$ cat src/rtl/game_pkg.sv
// Shared types and constants for the ADC front end and the game logic fed by it.
package game_pkg;
    localparam int ADC_W          = 12;
    localparam int ADC_FRAME_BITS = 17;
    localparam int ADC_NULL_IDX   = 4;

    localparam logic CMD_START = 1'b1;
    localparam logic CMD_SGL   = 1'b1;
    localparam logic CMD_MSBF  = 1'b1;

    typedef logic [ADC_W-1:0] adc_sample_t;

    typedef enum logic [1:0] {FR_IDLE, FR_SETUP, FR_SHIFT, FR_GAP} frame_state_t;
    typedef enum logic [1:0] {PR_IDLE, PR_CH0, PR_CH1, PR_DONE} pair_state_t;

    // DIN value for SCLK period idx: start, single-ended, channel, MSB-first, then zeros.
    function automatic logic cmd_bit(input logic ch, input logic [4:0] idx);
        case (idx)
            5'd0:    cmd_bit = CMD_START;
            5'd1:    cmd_bit = CMD_SGL;
            5'd2:    cmd_bit = ch;
            5'd3:    cmd_bit = CMD_MSBF;
            default: cmd_bit = 1'b0;
        endcase
    endfunction
endpackage

$ cat src/rtl/adc_spi_frame.sv
// One MCP3202-style conversion frame: cs_n setup, 17 SCLK periods, then cs_n high gap.
module adc_spi_frame
    import game_pkg::*;
#(
    parameter int CLK_DIV      = 4,
    parameter int CS_HIGH_CLKS = 8
) (
    input  logic             i_clk,
    input  logic             i_reset,
    input  logic             i_start,
    input  logic             i_ch,
    input  logic             i_miso,
    output logic             o_done,
    output logic [ADC_W-1:0] o_result,
    output logic             o_sclk,
    output logic             o_cs_n,
    output logic             o_mosi
);
    localparam int CNT_MAX = (CLK_DIV > CS_HIGH_CLKS) ? CLK_DIV : CS_HIGH_CLKS;
    localparam int CW      = $clog2(CNT_MAX + 1);

    frame_state_t r_state, w_next;
    logic [CW-1:0] r_cnt;
    logic [4:0]    r_bit;
    logic          r_sclk, r_cs_n, r_mosi, r_ch;
    adc_sample_t   r_shift;

    logic w_div_end, w_gap_end, w_last_bit, w_load;
    assign w_div_end  = (r_cnt == CW'(CLK_DIV - 1));
    assign w_gap_end  = (r_cnt == CW'(CS_HIGH_CLKS - 1));
    assign w_last_bit = (r_bit == 5'(ADC_FRAME_BITS - 1));
    assign w_load     = (w_next == FR_SETUP) && (r_state != FR_SETUP);

    always_ff @(posedge i_clk) begin
        if (i_reset) r_state <= FR_IDLE;
        else         r_state <= w_next;
    end

    always_comb begin
        w_next = r_state;
        case (r_state)
            FR_IDLE:  if (i_start) w_next = FR_SETUP;
            FR_SETUP: if (w_div_end) w_next = FR_SHIFT;
            FR_SHIFT: if (w_div_end && r_sclk && w_last_bit) w_next = FR_GAP;
            FR_GAP:   if (w_gap_end) w_next = i_start ? FR_SETUP : FR_IDLE;
            default:  w_next = FR_IDLE;
        endcase
    end

    always_ff @(posedge i_clk) begin
        if (i_reset) begin
            r_cnt   <= '0;
            r_bit   <= '0;
            r_sclk  <= 1'b0;
            r_cs_n  <= 1'b1;
            r_mosi  <= 1'b0;
            r_ch    <= 1'b0;
            r_shift <= '0;
        end else if (w_load) begin
            // Start bit is presented for the whole setup hold before the first rise.
            r_cnt  <= '0;
            r_bit  <= '0;
            r_cs_n <= 1'b0;
            r_ch   <= i_ch;
            r_mosi <= cmd_bit(i_ch, 5'd0);
        end else begin
            case (r_state)
                FR_SETUP: r_cnt <= w_div_end ? '0 : r_cnt + 1'b1;
                FR_SHIFT: begin
                    if (w_div_end) begin
                        r_cnt <= '0;
                        if (!r_sclk) begin
                            r_sclk <= 1'b1;
                            if (r_bit >= 5'(ADC_NULL_IDX + 1))
                                r_shift <= {r_shift[ADC_W-2:0], i_miso};
                        end else begin
                            r_sclk <= 1'b0;
                            if (w_last_bit) begin
                                r_cs_n <= 1'b1;
                                r_mosi <= 1'b0;
                            end else begin
                                r_bit  <= r_bit + 5'd1;
                                r_mosi <= cmd_bit(r_ch, r_bit + 5'd1);
                            end
                        end
                    end else begin
                        r_cnt <= r_cnt + 1'b1;
                    end
                end
                FR_GAP:  r_cnt <= r_cnt + 1'b1;
                default: ;
            endcase
        end
    end

    assign o_done   = (r_state == FR_GAP) && w_gap_end;
    assign o_result = r_shift;
    assign o_sclk   = r_sclk;
    assign o_cs_n   = r_cs_n;
    assign o_mosi   = r_mosi;
endmodule

$ cat src/rtl/dual_adc_sampler.sv
// Periodic CH0/CH1 sampler; publishes both player readings together with a data_valid strobe.
module dual_adc_sampler
    import game_pkg::*;
#(
    parameter int CLK_DIV       = 4,
    parameter int CS_HIGH_CLKS  = 8,
    parameter int SAMPLE_PERIOD = 100000
) (
    input  logic             clk,
    input  logic             reset,
    input  logic             enable,
    input  logic             miso,
    output logic             sclk,
    output logic             cs_n,
    output logic             mosi,
    output logic [ADC_W-1:0] p1data,
    output logic [ADC_W-1:0] p2data,
    output logic             data_valid,
    output logic             busy
);
    localparam int PW = $clog2(SAMPLE_PERIOD);

    pair_state_t r_state, w_next;
    logic [PW-1:0] r_cnt;
    adc_sample_t   r_shadow, r_p1, r_p2;
    logic          r_dv;
    logic          w_tick, w_start, w_ch, w_done;
    adc_sample_t   w_result;

    assign w_tick = (r_cnt == PW'(SAMPLE_PERIOD - 1));

    always_ff @(posedge clk) begin
        if (reset || w_tick) r_cnt <= '0;
        else                 r_cnt <= r_cnt + 1'b1;
    end

    always_ff @(posedge clk) begin
        if (reset) r_state <= PR_IDLE;
        else       r_state <= w_next;
    end

    // CH1 is launched on the last gap clock of CH0 so the frames run back-to-back.
    always_comb begin
        w_next  = r_state;
        w_start = 1'b0;
        w_ch    = 1'b0;
        case (r_state)
            PR_IDLE: if (w_tick && enable) begin
                w_next  = PR_CH0;
                w_start = 1'b1;
            end
            PR_CH0: if (w_done) begin
                w_next  = PR_CH1;
                w_start = 1'b1;
                w_ch    = 1'b1;
            end
            PR_CH1:  if (w_done) w_next = PR_DONE;
            PR_DONE: w_next = PR_IDLE;
            default: w_next = PR_IDLE;
        endcase
    end

    always_ff @(posedge clk) begin
        if (reset) begin
            r_shadow <= '0;
            r_p1     <= '0;
            r_p2     <= '0;
            r_dv     <= 1'b0;
        end else begin
            r_dv <= (r_state == PR_CH1) && w_done;
            if (r_state == PR_CH0 && w_done) r_shadow <= w_result;
            if (r_state == PR_CH1 && w_done) begin
                r_p1 <= r_shadow;
                r_p2 <= w_result;
            end
        end
    end

    adc_spi_frame #(
        .CLK_DIV      (CLK_DIV),
        .CS_HIGH_CLKS (CS_HIGH_CLKS)
    ) u_frame (
        .i_clk    (clk),
        .i_reset  (reset),
        .i_start  (w_start),
        .i_ch     (w_ch),
        .i_miso   (miso),
        .o_done   (w_done),
        .o_result (w_result),
        .o_sclk   (sclk),
        .o_cs_n   (cs_n),
        .o_mosi   (mosi)
    );

    assign p1data     = r_p1;
    assign p2data     = r_p2;
    assign data_valid = r_dv;
    assign busy       = (r_state != PR_IDLE);
endmodule
$ cat config.mk
export PLATFORM = ihp-sg13g2
export DESIGN_NAME = dual_adc_sampler
export DESIGN_NICKNAME = d
export VERILOG_FILES = /design/src/rtl/game_pkg.sv /design/src/rtl/adc_spi_frame.sv /design/src/rtl/dual_adc_sampler.sv
export SDC_FILE = /design/constraint.sdc
export NUM_CORES = 1
export LEC_CHECK = 0
export ABC_AREA = 1
export BUFFER_PORTS_ARGS = -buffer_cell sg13g2_buf_2
export CORE_ASPECT_RATIO = 1.25
export CORE_MARGIN = 18
export CORE_UTILIZATION = 50
export DETAILED_ROUTE_END_ITERATION = 10
export GPL_TIMING_DRIVEN = 0
export PLACE_DENSITY_LB_ADDON = 0.3
export SYNTH_ARGS = -nofsm -noshare
export SYNTH_HDL_FRONTEND = slang
export SYNTH_HIERARCHICAL = 1
export SYNTH_SLANG_ARGS = --single-unit
$ cat constraint.sdc
create_clock -name clk -period 2.4 [get_ports clk]
set_clock_uncertainty 0.1 [all_clocks]
set_input_delay 0.24 -clock clk [delete_from_list [all_inputs] [get_ports clk]]
set_output_delay 0.24 -clock clk [all_outputs]
set_load 0.01 [all_outputs]
Word-level counts from Yosys, hierarchy flattened
Cells that the tools add are included.
- word-level logic and storage cells: 93
- register bits after elaboration: 83
- output and inout bits: 29
- input port bits: 4
- reductions and logical operators: 26
- mux-type cells: 28
- add/subtract/negate cells: 3
- equal/unequal tests: 18
- bitwise logic cells: 3
- $lt $le $gt $ge: 1
- operators by type and width (cell ; number):
    $add A17 B1 Y17 const B ; 1
    $eq A17 B17 Y1 const B ; 1
    $pmux W2 S4 ; 2
    $mux W1 ; 15
    $mux W2 ; 7
    $reduce_bool A2 Y1 ; 6
    $eq A5 B2 Y1 const B ; 2
    $reduce_and A3 Y1 ; 3
    $eq A2 B2 Y1 const B ; 4
    $pmux W4 S2 ; 1
    $reduce_and A4 Y1 ; 2
    $logic_and A1 B1 Y1 ; 7
    $eq A2 B1 Y1 const B ; 3
    $ne A2 B2 Y1 const B ; 3
    $add A5 B1 Y5 const B ; 1
    $eq A5 B1 Y1 const B ; 1
    $eq A5 B5 Y1 const B ; 1
    $ge A5 B3 Y1 const B ; 1
    $logic_not A5 Y1 ; 1
    $reduce_and A5 Y1 ; 1
    $add A4 B1 Y4 const B ; 1
    $eq A4 B2 Y1 const B ; 1
    $eq A4 B3 Y1 const B ; 1
    $logic_not A2 Y1 ; 2
    other kinds (7) ; 11

Logic depth before layout (Yosys ltp)
Gate-level depths: netlist of run 1.
- word-level depth: 11
- gate-level depth with buffers: 16
- gate-level depth less buffers: 15

Hierarchy
Netlist of run 1, hierarchy kept.
- modules (own cells, without submodules) (module ; area an instance (sq um) ; seq. area each (sq um) ; instances ; cells an instance):
    dual_adc_sampler ; 4340.0 ; 2743.4 ; 1 ; 252
    adc_spi_frame ; 2440.4 ; 1322.7 ; 1 ; 162

Least setup slack after synthesis of run 1
OpenSTA, ideal clock, no wires.
- kind: reg2reg
- start: reg u_frame.r_cnt[2]
- end: reg u_frame.r_ch
- period minus slack after synthesis: 1691 ps
- setup slack: 709 ps
- library setup time: 121 ps
- stages on the path, launching flop included: 17
- arrival: 1470 ps
- cells stage by stage: dfrbpq_1 inv_1 nor3_2 nand2_1 inv_1 nand2_1 nor2_1 buf_1 inv_1 o21ai_1 inv_1 nand2_1 nand3_1 nand3_1 nand2_2 nand2_1 nor2b_1
- word-level cells in the longest chain between the ends: 9
- elaborated cells between the ends (all ways): 16
- those cells by class: 3 x eq/ne; 9 x mux; 4 x reduce/logical
- RTL lines (item ; RTL line ; RTL):
    start: declaration ; adc_spi_frame.sv:23 ; logic [CW-1:0] r_cnt;
    start signal: assignment ; adc_spi_frame.sv:68 ; FR_SETUP: r_cnt <= w_div_end ? '0 : r_cnt + 1'b1;
    start signal: assignment ; adc_spi_frame.sv:87 ; r_cnt <= r_cnt + 1'b1;
    start signal: assignment ; adc_spi_frame.sv:90 ; FR_GAP: r_cnt <= r_cnt + 1'b1;
    $eq A4 B3 Y1 * ; adc_spi_frame.sv:30 ; assign w_gap_end = (r_cnt == CW'(CS_HIGH_CLKS - 1));
    $logic_and A1 B1 Y1 * ; adc_spi_frame.sv:96 ; assign o_done = (r_state == FR_GAP) && w_gap_end;
    via w_done ; dual_adc_sampler.sv:27 ; logic w_tick, w_start, w_ch, w_done;
    $mux W1 * ; dual_adc_sampler.sv:52 ; PR_CH0: if (w_done) begin
    $pmux W1 S2 * ; dual_adc_sampler.sv:47 ; case (r_state)
    via w_start ; dual_adc_sampler.sv:27 ;
    $mux W1 ; adc_spi_frame.sv:45 ; FR_GAP: if (w_gap_end) w_next = i_start ? FR_SETUP : FR_IDLE;
    $mux W2 ; adc_spi_frame.sv:45 ;
    $pmux W2 S4 * ; adc_spi_frame.sv:41 ; case (r_state)
    $eq A2 B1 Y1 * ; adc_spi_frame.sv:32 ; assign w_load = (w_next == FR_SETUP) && (r_state != FR_SETUP);
    $logic_and A1 B1 Y1 * ; adc_spi_frame.sv:32 ;
    end signal: assignment ; adc_spi_frame.sv:64 ; r_ch <= i_ch;
    end: declaration ; adc_spi_frame.sv:25 ; logic r_sclk, r_cs_n, r_mosi, r_ch;
The timed path passes the listed nets; every way through them passes the cells marked *.
A chain may end at the register's enable or synchronous reset.

Worst setup path after layout of run 1
- start: reg u_frame.r_cnt[0]
- end: reg u_frame.r_cnt[2]
- word-level cells in the longest chain between the ends: 10
- elaborated cells between the ends (all ways): 19
- those cells by class: 1 x add/sub; 3 x eq/ne; 10 x mux; 5 x reduce/logical
- RTL lines (item ; RTL line):
    $eq A4 B3 Y1 * ; adc_spi_frame.sv:30
    $logic_and A1 B1 Y1 * ; adc_spi_frame.sv:96
    via w_done ; dual_adc_sampler.sv:27
    $mux W1 * ; dual_adc_sampler.sv:52
    $pmux W1 S2 * ; dual_adc_sampler.sv:47
    via w_start ; dual_adc_sampler.sv:27
    $mux W1 ; adc_spi_frame.sv:45
    $mux W2 ; adc_spi_frame.sv:45
    $pmux W2 S4 * ; adc_spi_frame.sv:41
    $eq A2 B1 Y1 * ; adc_spi_frame.sv:32
    $logic_and A1 B1 Y1 * ; adc_spi_frame.sv:32
    $reduce_or A2 Y1 (no source line) * ; --
Marked as above.

==> results.ini, run 1 <==
[status]
run_status=complete, but fails checks
failing_checks=fanout limit

[run]
cap_violations=0

[worst_setup_path]
path_max_fanout=8
endpoint_kind=register
critPathCapture=u_frame/r_cnt[2]$_SDFFE_PP0P_
worstSetupStartpoint=u_frame/r_cnt[0]$_SDFFE_PP0P_
reg2reg_depth=18
timing.critical_path.from_type=register
r2r-start=u_frame/r_cnt[0]$_SDFFE_PP0P_
worst-setup-path-type=reg -> reg
reg2reg_setup_slack_ps=320
worst-endpoint-required_ps=2510
rr_endpoint=u_frame/r_cnt[2]$_SDFFE_PP0P_
arrival_worst_endpoint_ps=2190

[detailed_routing]
detail_route.iter0.violations=194
totalWireLength_um=10900
drt_pass1_iterations=4
count_of_unresolved_drc_violations_after_routing=0
antenna_violating_nets_post_route=0
viasPerCell=5.13
wl_per_cell_um=18.8
via_count=2974

[logic_synthesis]
mappedNetlistArea_um2=6780
synth-compound-area-share=0.154
synth.avg_cell_area_um2=16.4
synth_comb_area_leader=simple AND/OR/NAND/NOR gates
synth_seq_cells=83
synth.largest_area_cell=dfrbpq_1
post_synth_inst_count=414
synth_cell_types=26
netlist_top_cells_count=dfrbpq_1, inv_1, a21oi_1, o21ai_1, nor2_1
yosys_warnings=4
synth.mux.area_fraction=0
fraction_of_the_yosys_area_taken_by_sequential_cells=0.600
ys_dominant_reg_cell=dfrbpq_1
synthTopCellsByArea=dfrbpq_1, a21oi_1, o21ai_1
synth-xor-area-share=0.0128
yosys.area_share.simple=0.155
synthMostInstantiatedCell=dfrbpq_1
netlist.area_leader.share=0.600

[die]
start_util=0.509
chipWidth_um=140
chip_height_um=166
dieArea_um2=23300
pin_count=33
site_rows=34
tapCellCount=0
core_area_um2=13300

[final_layout]
n_antenna_cell=0
syn_to_final_growth_pct=22.6
nets=573
drive_above_1_share=0.124

[timing]
fin_crit_sh=0.867
slew_headroom=0.901
hold_violations=0
fmaxAchievable_mhz=481
finalCriticalPeriod_ps=2080
worstMarginPinSlew_ps=248
setup_viol=0
finalMaxSlewViolations=0
unrepaired_setup_endpoints_after_global_routing=false
whs_ps=26.7
fin_setup_tns_ps=0
fanout_violations=1

[global_routing]
globalRoute.busiestLayer=Metal2
grt_pass1_vias=3117
grt_start_max_net_pins=17
grt.metal3_usage=0.0980
globalRouteOverflowTotal=0
initial_antenna_violation_count=0
metal2_usage=0.190
grt_pass1_wl_um=18300
grt_util_all_layers=0.0693
use_metal4=0

[cts]
clock_tree_from_tritoncts=built
clock_path_buffers=2
cts_inserted_buffers=17
cts.clk_slew.worst_paths_ps=30
clk-insertion-delay-late_ps=330
htree_levels=4
cts_root_buf=buf_4
clock_sink_count=83

[place]
dp.final_hpwl_um=8470
numPortBuffers=32
gp_congestion=0.463

[pwr]
clockPowerShare=0.314
net-switching-power_mw=0.396
swShare=0.142
internal_power_mw=2.40
design_power_total_mw=2.79
share_comb_of_total_power=0.016
ir_worst_vdd_uv=3770
sequentialPowerShare=0.670
power.leakage_nw=348
power_per_cell_area_nw_per_um2=336

[min_path]
min_path_type=in -> reg

==> layer usage <==
layer | wire length [um] | part of all wire | vias to the layer above
Metal1 | - | - | 1645
Metal3 | 4250 | 0.39 | 59
Metal4 | 245 | 0.022 | 0
Metal2 | 6420 | 0.59 | 1270
Metal5 | 0 | 0 | -
==> logic make-up after synthesis <==
| family | Yosys count |
|---|---|
| AO/OA/AOI/OAI | 114 |
| XOR/XNOR | 6 |
| buffers and inverters | 88 |
| flip-flops | 83 |
| other | 2 |
| AND/OR/NAND/NOR | 121 |
==> power groups by stage <==
stage	combinational, mW	sequential [mW]	clock, mW
6_report	0.0446	1.87	0.878
5_1_grt	0.0523	1.87	0.964
4_1_cts	0.0415	1.87	0.901
3_5_place_dp	0.0404	1.89	0
3_3_place_gp	0.0368	1.89	0
2_1_floorplan	0.0280	1.89	0
==> what timing repair did <==
item | CTS | global route
hold buffers | 1 | 1
hold endpoints to repair | 2 | 1
setup buffers | 0 | 4
resized for setup | 0 | 1
setup endpoints to repair | 0 | 8
==> metrics by stage <==
stage	instances	instance area (um^2)	worst slack [ps]	util
3_3_place_gp	527	7660	332	0.575
2_1_floorplan	495	7370	709	-
6_report	580	8310	320	0.624
5_1_grt	580	8310	78.9	0.624
4_1_cts	575	8260	103	0.620
3_5_place_dp	544	7780	112	0.584
==> flip-flops by register name, indices dropped and copies added (netlist names), 4 cells and up <==
signal,flops
p1data,12
r_shadow,12
p2data,12
r_cnt,17
u_frame/r_cnt,4
u_frame/o_result,12
u_frame/r_bit,5
==> how the worst min path moves through the flow <==
stage | start | to | cells after the start
3_3_place_gp | r_cnt[0]$_SDFF_PP0_ | r_cnt[0]$_SDFF_PP0_ | 1
6_report | enable | r_state[0]$_SDFFE_PP0P_ | 3
3_5_place_dp | r_cnt[0]$_SDFF_PP0_ | r_cnt[0]$_SDFF_PP0_ | 1
4_1_cts | miso | u_frame/o_result[0]$_SDFFE_PP0P_ | 3
5_1_grt | enable | r_state[0]$_SDFFE_PP0P_ | 3
2_1_floorplan | r_cnt[0]$_SDFF_PP0_ | r_cnt[0]$_SDFF_PP0_ | 1
==> placed cells by master, fill, tap and decap left out, drive strengths merged, types with 3 or more instances in the layout <==
cell type   n
nor3       18
nor2b       8
and2        3
nand3       9
tiehi      83
nand2b      3
nand4       3
nand2      32
xnor2       5
o21ai      56
a21oi      56
inv        86
nor2       43
buf        85
dfrbpq     83
==> worst max-delay path, stage by stage (launching register included) <==
cell and delay [ps]:
dfrbpq_1 200, nand2_2 80, nor3_2 110, nand2_1 90, inv_1 60, nand2_1 80
nor2_2 130, buf_1 120, buf_1 200, inv_1 90, o21ai_1 50, inv_1 60
nand2_1 40, nand3_1 80, nand3_1 80, nand2_2 90, nand2_2 50, buf_1 170
nor2b_1 60
==> layout make-up <==
cell class              instances  area (um^2)
flip-flops and latches         83         4070
clock inverters                13         70.8
fillers                       701         5020
inverters                      73          399
plain buffers                  15          114
repair buffers                 55          475
clock buffers                  17          392
tie cells                      83          602
multi-input cells             241         2190
Note: power is estimated with default switching activity, not from simulation.
==> run 2, diff against run 1 <==
Settings changed: CORE_ASPECT_RATIO 1.25 to unset.
==> run 2 against run 1 <==
  * The flow still finishes with violations (fanout limit)
  * Cell area decreased by 0.35%
  * Highest routed layer unchanged
  * Power is 0.21% lower
  * Count of clock-buffer cells in the layout did not move
  * Die area down 0.22%
  * Maximum frequency up 2.6%
  * Sequential cell count unchanged
  * Critical path depth is the same
  * Clock power is 0.6% lower
  * Utilization is 0.50 points higher
  * Via count down 0.47%
==> results.ini, run 2 (same netlist as run 1, synthesis figures left out) <==
[status]
run_status=complete, but fails checks  ; unchanged
failing_checks=fanout limit  ; unchanged

[final_layout]
n_fill_cell=691  ; was 701
drive_above_1_share=0.127  ; was 0.124
layout.cells.most_common=inv_1  ; unchanged
n_antenna_cell=0  ; unchanged
top_register=r_cnt  ; unchanged
nets=570  ; was 573
syn_to_final_growth_pct=22.1  ; was 22.6%
layout_common_cells=inv_1, dfrbpq_1, tiehi  ; unchanged
flip_flop_count_of_the_largest_register_all_copies_and_words_added=17  ; unchanged

[cts]
clock_path_buffers=2  ; unchanged
clk-insertion-delay-late_ps=330  ; about the same
cts_root_buf=buf_4  ; unchanged
clock_sink_count=83  ; unchanged
htree_levels=4  ; unchanged
cts.clk_slew.worst_paths_ps=40  ; was 30 ps
clock_tree_from_tritoncts=built  ; unchanged
cts_inserted_buffers=17  ; unchanged

[global_routing]
initial_antenna_violation_count=0  ; unchanged
grt_pass1_wl_um=18600  ; was 18300 um
use_metal4=0.00255  ; was 0
grt_start_max_net_pins=17  ; unchanged
grt_util_all_layers=0.0700  ; was 0.0693
globalRouteOverflowTotal=0  ; unchanged
grt.metal3_usage=0.104  ; was 0.0980
metal2_usage=0.184  ; was 0.190
grt_pass1_vias=3167  ; was 3117
globalRoute.busiestLayer=Metal2  ; unchanged

[worst_setup_path]
timing.critical_path.from_type=register  ; unchanged
worst-endpoint-required_ps=2510  ; about the same
arrival_worst_endpoint_ps=2140  ; was 2190 ps
path_max_fanout=8  ; unchanged
cp_top_family=simple AND/OR/NAND/NOR gates  ; unchanged
worst-setup-path-type=reg -> reg  ; unchanged
critical-path-top-cell-by-count=inv_1
endpoint_kind=register  ; unchanged
worst_path_max_delay_cell=dfrbpq_1  ; unchanged
worstPathCellList=inv_1, nor3_2, nand2_1, inv_1, nand2_1, nor2_2, buf_1, buf_2, inv_1, o21ai_1, inv_1, nand2_1, nand3_1, nand3_1, nand2_2, nand2_2, buf_1, nor2_1  ; was nand2_2, nor3_2, nand2_1, inv_1, nand2_1, nor2_2, buf_1, buf_1, inv_1, o21ai_1, inv_1, nand2_1, nand3_1, nand3_1, nand2_2, nand2_2, buf_1, nor2b_1
cp_slowest_stage_delay_ps=200  ; about the same
cp.buffers_inverters=7  ; was 6

[die]
site_rows=30  ; was 34
chip_height_um=152  ; was 166 um
core_area_um2=13200  ; was 13300 um^2
pin_count=33  ; unchanged
dieArea_um2=23200  ; was 23300 um^2
start_util=0.515  ; was 0.509
chipWidth_um=152  ; was 140 um
tapCellCount=0  ; unchanged

[pwr]
net-switching-power_mw=0.391  ; was 0.396 mW
swShare=0.140  ; was 0.142
share_comb_of_total_power=0.016  ; about the same
power_per_cell_area_nw_per_um2=337  ; was 336 nW/um^2
sequentialPowerShare=0.671  ; was 0.670
power.leakage_nw=339  ; was 348 nW
internal_power_mw=2.40  ; about the same
ir_worst_vdd_uv=8280  ; was 3770 uV
clockPowerShare=0.313  ; was 0.314

[timing]
unrepaired_setup_endpoints_after_global_routing=false  ; unchanged
fanout_violations=1  ; unchanged
fin_setup_tns_ps=0  ; unchanged
fin_ws_ps=373  ; was 320 ps
worstMarginPinSlew_ps=234  ; was 248 ps
whs_ps=29.7  ; was 26.7 ps
fin_crit_sh=0.845  ; was 0.867
setup_viol=0  ; unchanged
slew_headroom=0.907  ; was 0.901
fmaxAchievable_mhz=493  ; was 481 MHz
finalCriticalPeriod_ps=2030  ; was 2080 ps
hold_violations=0  ; unchanged
finalMaxSlewViolations=0  ; unchanged

[place]
gp_congestion=0.460  ; was 0.463
dp.final_hpwl_um=9040  ; was 8470 um
numPortBuffers=32  ; unchanged
dp_worst_setup_slack_ps=66.2  ; was 112 ps

[min_path]
min_path_type=in -> reg  ; unchanged

[detailed_routing]
drt_pass1_iterations=4  ; unchanged
via_count=2960  ; was 2974
wl_per_cell_um=19.7  ; was 18.8 um
antenna_violating_nets_post_route=0  ; unchanged
totalWireLength_um=11400  ; was 10900 um
count_of_unresolved_drc_violations_after_routing=0  ; unchanged
viasPerCell=5.13  ; about the same
detail_route.iter0.violations=157  ; was 194

[run]
cap_violations=0  ; unchanged

-- run 2: changes by cell type in the layout (fill, tap and decap cells not counted), sizes merged --
| cell | change |
|---|---|
| dlygate4sd3 | -1 |
| buf | -2 |
-- run 2: stage by stage --
| stage | utilization | std cells | area (um^2) | power [mW] |
|---|---|---|---|---|
| floorplan | - | 495 | 7370 | 1.92 |
| global placement | 0.581 | 527 | 7660 | 1.93 |
| detailed placement | 0.591 | 544 | 7780 | 1.93 |
| CTS | 0.627 | 575 | 8260 | 2.81 |
| global route | 0.629 | 577 | 8280 | 2.88 |
| finish | 0.629 | 577 | 8280 | 2.79 |
-- run 2: cell type report --
| cell class | count | area [um^2] | share of cell area |
|---|---|---|---|
| sequential | 83 | 4070 | 0.491 |
| timing repair buffer | 52 | 446 | 0.0539 |
| buffer | 15 | 114 | 0.0138 |
| clock buffer | 17 | 392 | 0.0473 |
| multi-input combinational | 241 | 2190 | 0.264 |
| clock inverter | 13 | 70.8 | 0.00855 |
| tie | 83 | 602 | 0.0727 |
| inverter | 73 | 399 | 0.0482 |
-- run 2: final timing paths --
check	startpoint	to	slack [ps]	depth (start not counted)
max reg2reg	u_frame/r_cnt[2]$_SDFFE_PP0P_	u_frame/r_bit[4]$_SDFFE_PP0P_	370	18
max	u_frame/r_cnt[2]$_SDFFE_PP0P_	u_frame/r_bit[4]$_SDFFE_PP0P_	370	18
min reg2reg	r_cnt[0]$_SDFF_PP0_	r_cnt[0]$_SDFF_PP0_	180	1
min	miso	u_frame/o_result[0]$_SDFFE_PP0P_	30	3
-- run 2: power groups by stage --
stage / clock network (mW) / registers, mW / logic (mW)
after floorplan: 0 / 1.89 / 0.0280
after global placement: 0 / 1.89 / 0.0361
after global routing: 0.954 / 1.87 / 0.0519
after CTS: 0.897 / 1.87 / 0.0414
final: 0.873 / 1.87 / 0.0440
after detailed placement: 0 / 1.89 / 0.0403
-- run 2: worst min-delay path: stages --
cell	delay [ps]
buf_2	60
o21ai_1	90
a21oi_1	40
-- run 2: per-layer routing --
layer   vias to the layer above  share of wire  routed length [um]
Metal2                     1269           0.56                6350
Metal3                       54           0.41                4660
Metal5                        -              0                   0
Metal1                     1637              -                   -
Metal4                        0          0.032                 365
-- run 2: timing repair --
item,CTS,global route
endpoints found under the hold margin,2,0
endpoints found under the setup margin,0,10
resized for setup,0,2
hold buffers,1,0
setup buffers,0,2
==> run 3, diff against run 2 <==
Clock period 2.4 ns to 2.05 ns, I/O delays scaled along.
==> run 3 against run 2 <==
  * The run still ends with fanout limit unresolved
  * Cell area rose by 0.55%
  * Largest power group unchanged
  * First-iteration DRC count fell by 3.2%
  * Routed wire length about the same
  * Combinational power up 21%
  * Sequential cell count is the same
  * Sequential share of layout area is 0.27 points lower
  * Sequential power increased by 17%
==> results.ini, run 3 (same netlist as run 1, synthesis figures left out) <==
[status]
run_status=complete, but fails checks  ; unchanged
failing_checks=fanout limit  ; unchanged

[final_layout]
layoutNonFillerInstCount=579  ; was 577
top_register=r_cnt  ; unchanged
nets=572  ; was 570
n_fill_cell=684  ; was 691
n_antenna_cell=0  ; unchanged
syn_to_final_growth_pct=22.8  ; was 22.1%
layout_common_cells=inv_1, dfrbpq_1, tiehi  ; unchanged
flip_flop_count_of_the_largest_register_all_copies_and_words_added=17  ; unchanged
multi_input_comb_area_um2=2190  ; unchanged
drive_above_1_share=0.128  ; was 0.127
layout.cells.most_common=inv_1  ; unchanged
final-seq-area_um2=4070  ; unchanged

[detailed_routing]
wl_per_cell_um=19.6  ; was 19.7 um
drt_pass1_iterations=4  ; unchanged
count_of_unresolved_drc_violations_after_routing=0  ; unchanged
viasPerCell=5.12  ; was 5.13
detail_route.iter0.violations=152  ; was 157
antenna_violating_nets_post_route=0  ; unchanged
via_count=2963  ; was 2960
totalWireLength_um=11400  ; about the same

[die]
core_area_um2=13200  ; unchanged
pin_count=33  ; unchanged
chipWidth_um=152  ; unchanged
dieArea_um2=23200  ; unchanged
start_util=0.515  ; unchanged
tapCellCount=0  ; unchanged
site_rows=30  ; unchanged
chip_height_um=152  ; unchanged

[worst_setup_path]
worst-endpoint-required_ps=2160  ; was 2510 ps
critical-path-top-cell-by-count=buf_1  ; was inv_1
worst-setup-path-type=reg -> reg  ; unchanged
endpoint_kind=register  ; unchanged
worst_path_max_delay_cell=buf_1  ; was dfrbpq_1
cp_slowest_stage_delay_ps=210  ; was 200 ps
arrival_worst_endpoint_ps=1920  ; was 2140 ps
timing.critical_path.from_type=register  ; unchanged
path_max_fanout=8  ; unchanged
worstPathCellList=nand2_2, nor3_2, nand2_1, inv_1, inv_1, nor2_1, buf_1, buf_1, buf_1, buf_1, a21oi_1  ; was inv_1, nor3_2, nand2_1, inv_1, nand2_1, nor2_2, buf_1, buf_2, inv_1, o21ai_1, inv_1, nand2_1, nand3_1, nand3_1, nand2_2, nand2_2, buf_1, nor2_1

[timing]
setup_viol=0  ; unchanged
worstMarginPinSlew_ps=237  ; was 234 ps
fin_crit_sh=0.887  ; was 0.845
hold_violations=0  ; unchanged
slew_headroom=0.905  ; was 0.907
fanout_violations=1  ; unchanged
fmaxAchievable_mhz=550  ; was 493 MHz
fin_ws_ps=231  ; was 373 ps
whs_ps=12.6  ; was 29.7 ps
unrepaired_setup_endpoints_after_global_routing=false  ; unchanged
finalMaxSlewViolations=0  ; unchanged
finalCriticalPeriod_ps=1820  ; was 2030 ps

[global_routing]
grt_start_max_net_pins=17  ; unchanged
grt_pass1_vias=3174  ; was 3167
initial_antenna_violation_count=0  ; unchanged
grt_pass1_wl_um=18700  ; was 18600 um
globalRouteOverflowTotal=0  ; unchanged
grt_util_all_layers=0.0702  ; was 0.0700

[place]
gp_congestion=0.460  ; unchanged
dp.final_hpwl_um=9040  ; unchanged
post_placement_cell_count=544  ; unchanged
numPortBuffers=32  ; unchanged
dp_worst_setup_slack_ps=-284  ; was 66.2 ps

[pwr]
sequentialPowerShare=0.670  ; was 0.671
swShare=0.141  ; was 0.140
net-switching-power_mw=0.462  ; was 0.391 mW
share_comb_of_total_power=0.016  ; about the same
power.leakage_nw=338  ; was 339 nW
power_per_cell_area_nw_per_um2=393  ; was 337 nW/um^2
ir_worst_vdd_uv=9700  ; was 8280 uV
clockPowerShare=0.314  ; was 0.313
internal_power_mw=2.81  ; was 2.40 mW
design_power_total_mw=3.27  ; was 2.79 mW

[cts]
clock_tree_from_tritoncts=built  ; unchanged
cts.clk_slew.worst_paths_ps=30  ; was 40 ps
clock_path_buffers=2  ; unchanged
htree_levels=4  ; unchanged
cts_root_buf=buf_4  ; unchanged
clock_sink_count=83  ; unchanged
clk-insertion-delay-late_ps=330  ; about the same
cts_inserted_buffers=17  ; unchanged

[run]
cap_violations=0  ; unchanged

[min_path]
min_path_type=in -> reg  ; unchanged

## run 3: cell types whose count changed in the layout (fill, tap and decap cells not counted), sizes merged
cell and delta:
buf +1, dlygate4sd3 +1
## run 3: final cells by class
type	count	area share
Clock buffer	17	0.0471
Multi-Input combinational cell	241	0.263
Inverter	73	0.0479
Sequential cell	83	0.488
Tie cell	83	0.0723
Timing Repair Buffer	55	0.0599
Clock inverter	13	0.00850
Buffer	14	0.0129
## run 3: critical path: cells and delay by family, from the launching register on
kind	cells	cell delay, ps
flops	1	200
buf+inv	6	810
simple gates	4	450
compound gates	1	120
## run 3: path summary, 6_finish.rpt
kind                                  from                 endpoint  slack (ps)  cells past startpoint
min                                 enable  r_state[0]$_SDFFE_PP0P_          10                      3
max reg2reg  u_frame/r_cnt[1]$_SDFFE_PP0P_   p2data[4]$_SDFFE_PP0P_         230                     11
max          u_frame/r_cnt[1]$_SDFFE_PP0P_   p2data[4]$_SDFFE_PP0P_         230                     11
min reg2reg            r_cnt[0]$_SDFF_PP0_      r_cnt[0]$_SDFF_PP0_         180                      1
## run 3: timing repair
item	in CTS	in global routing
hold endpoints to repair	3	0
resized for setup	2	4
endpoints found under the setup margin	12	10
setup buffers	1	3
hold buffers	2	0
pin swaps	1	2
## run 3: through the flow
step                      utilization  instance area [um^2]  setup TNS, ps
after floorplan                     -                  7370              0
after global placement          0.581                  7660              0
after detailed placement        0.591                  7780          -2520
after CTS                       0.629                  8290              0
after global routing            0.632                  8330              0
final                           0.632                  8330              0
## run 3: power by group through the flow
stage          registers, mW  logic [mW]  clock network [mW]
2_1_floorplan           2.21      0.0328                   0
3_3_place_gp            2.22      0.0422                   0
3_5_place_dp            2.22      0.0471                   0
4_1_cts                 2.19      0.0495                1.05
5_1_grt                 2.19      0.0626                1.12
6_report                2.19      0.0533                1.03
## run 3: routing by layer
layer   global-route usage  wire length (um)  vias to the layer above
Metal1                   -                 -                     1646
Metal2               0.185              6490                     1281
Metal3               0.103              4640                       36
Metal4             0.00255               228                        0
Metal5                   0                 0                        -
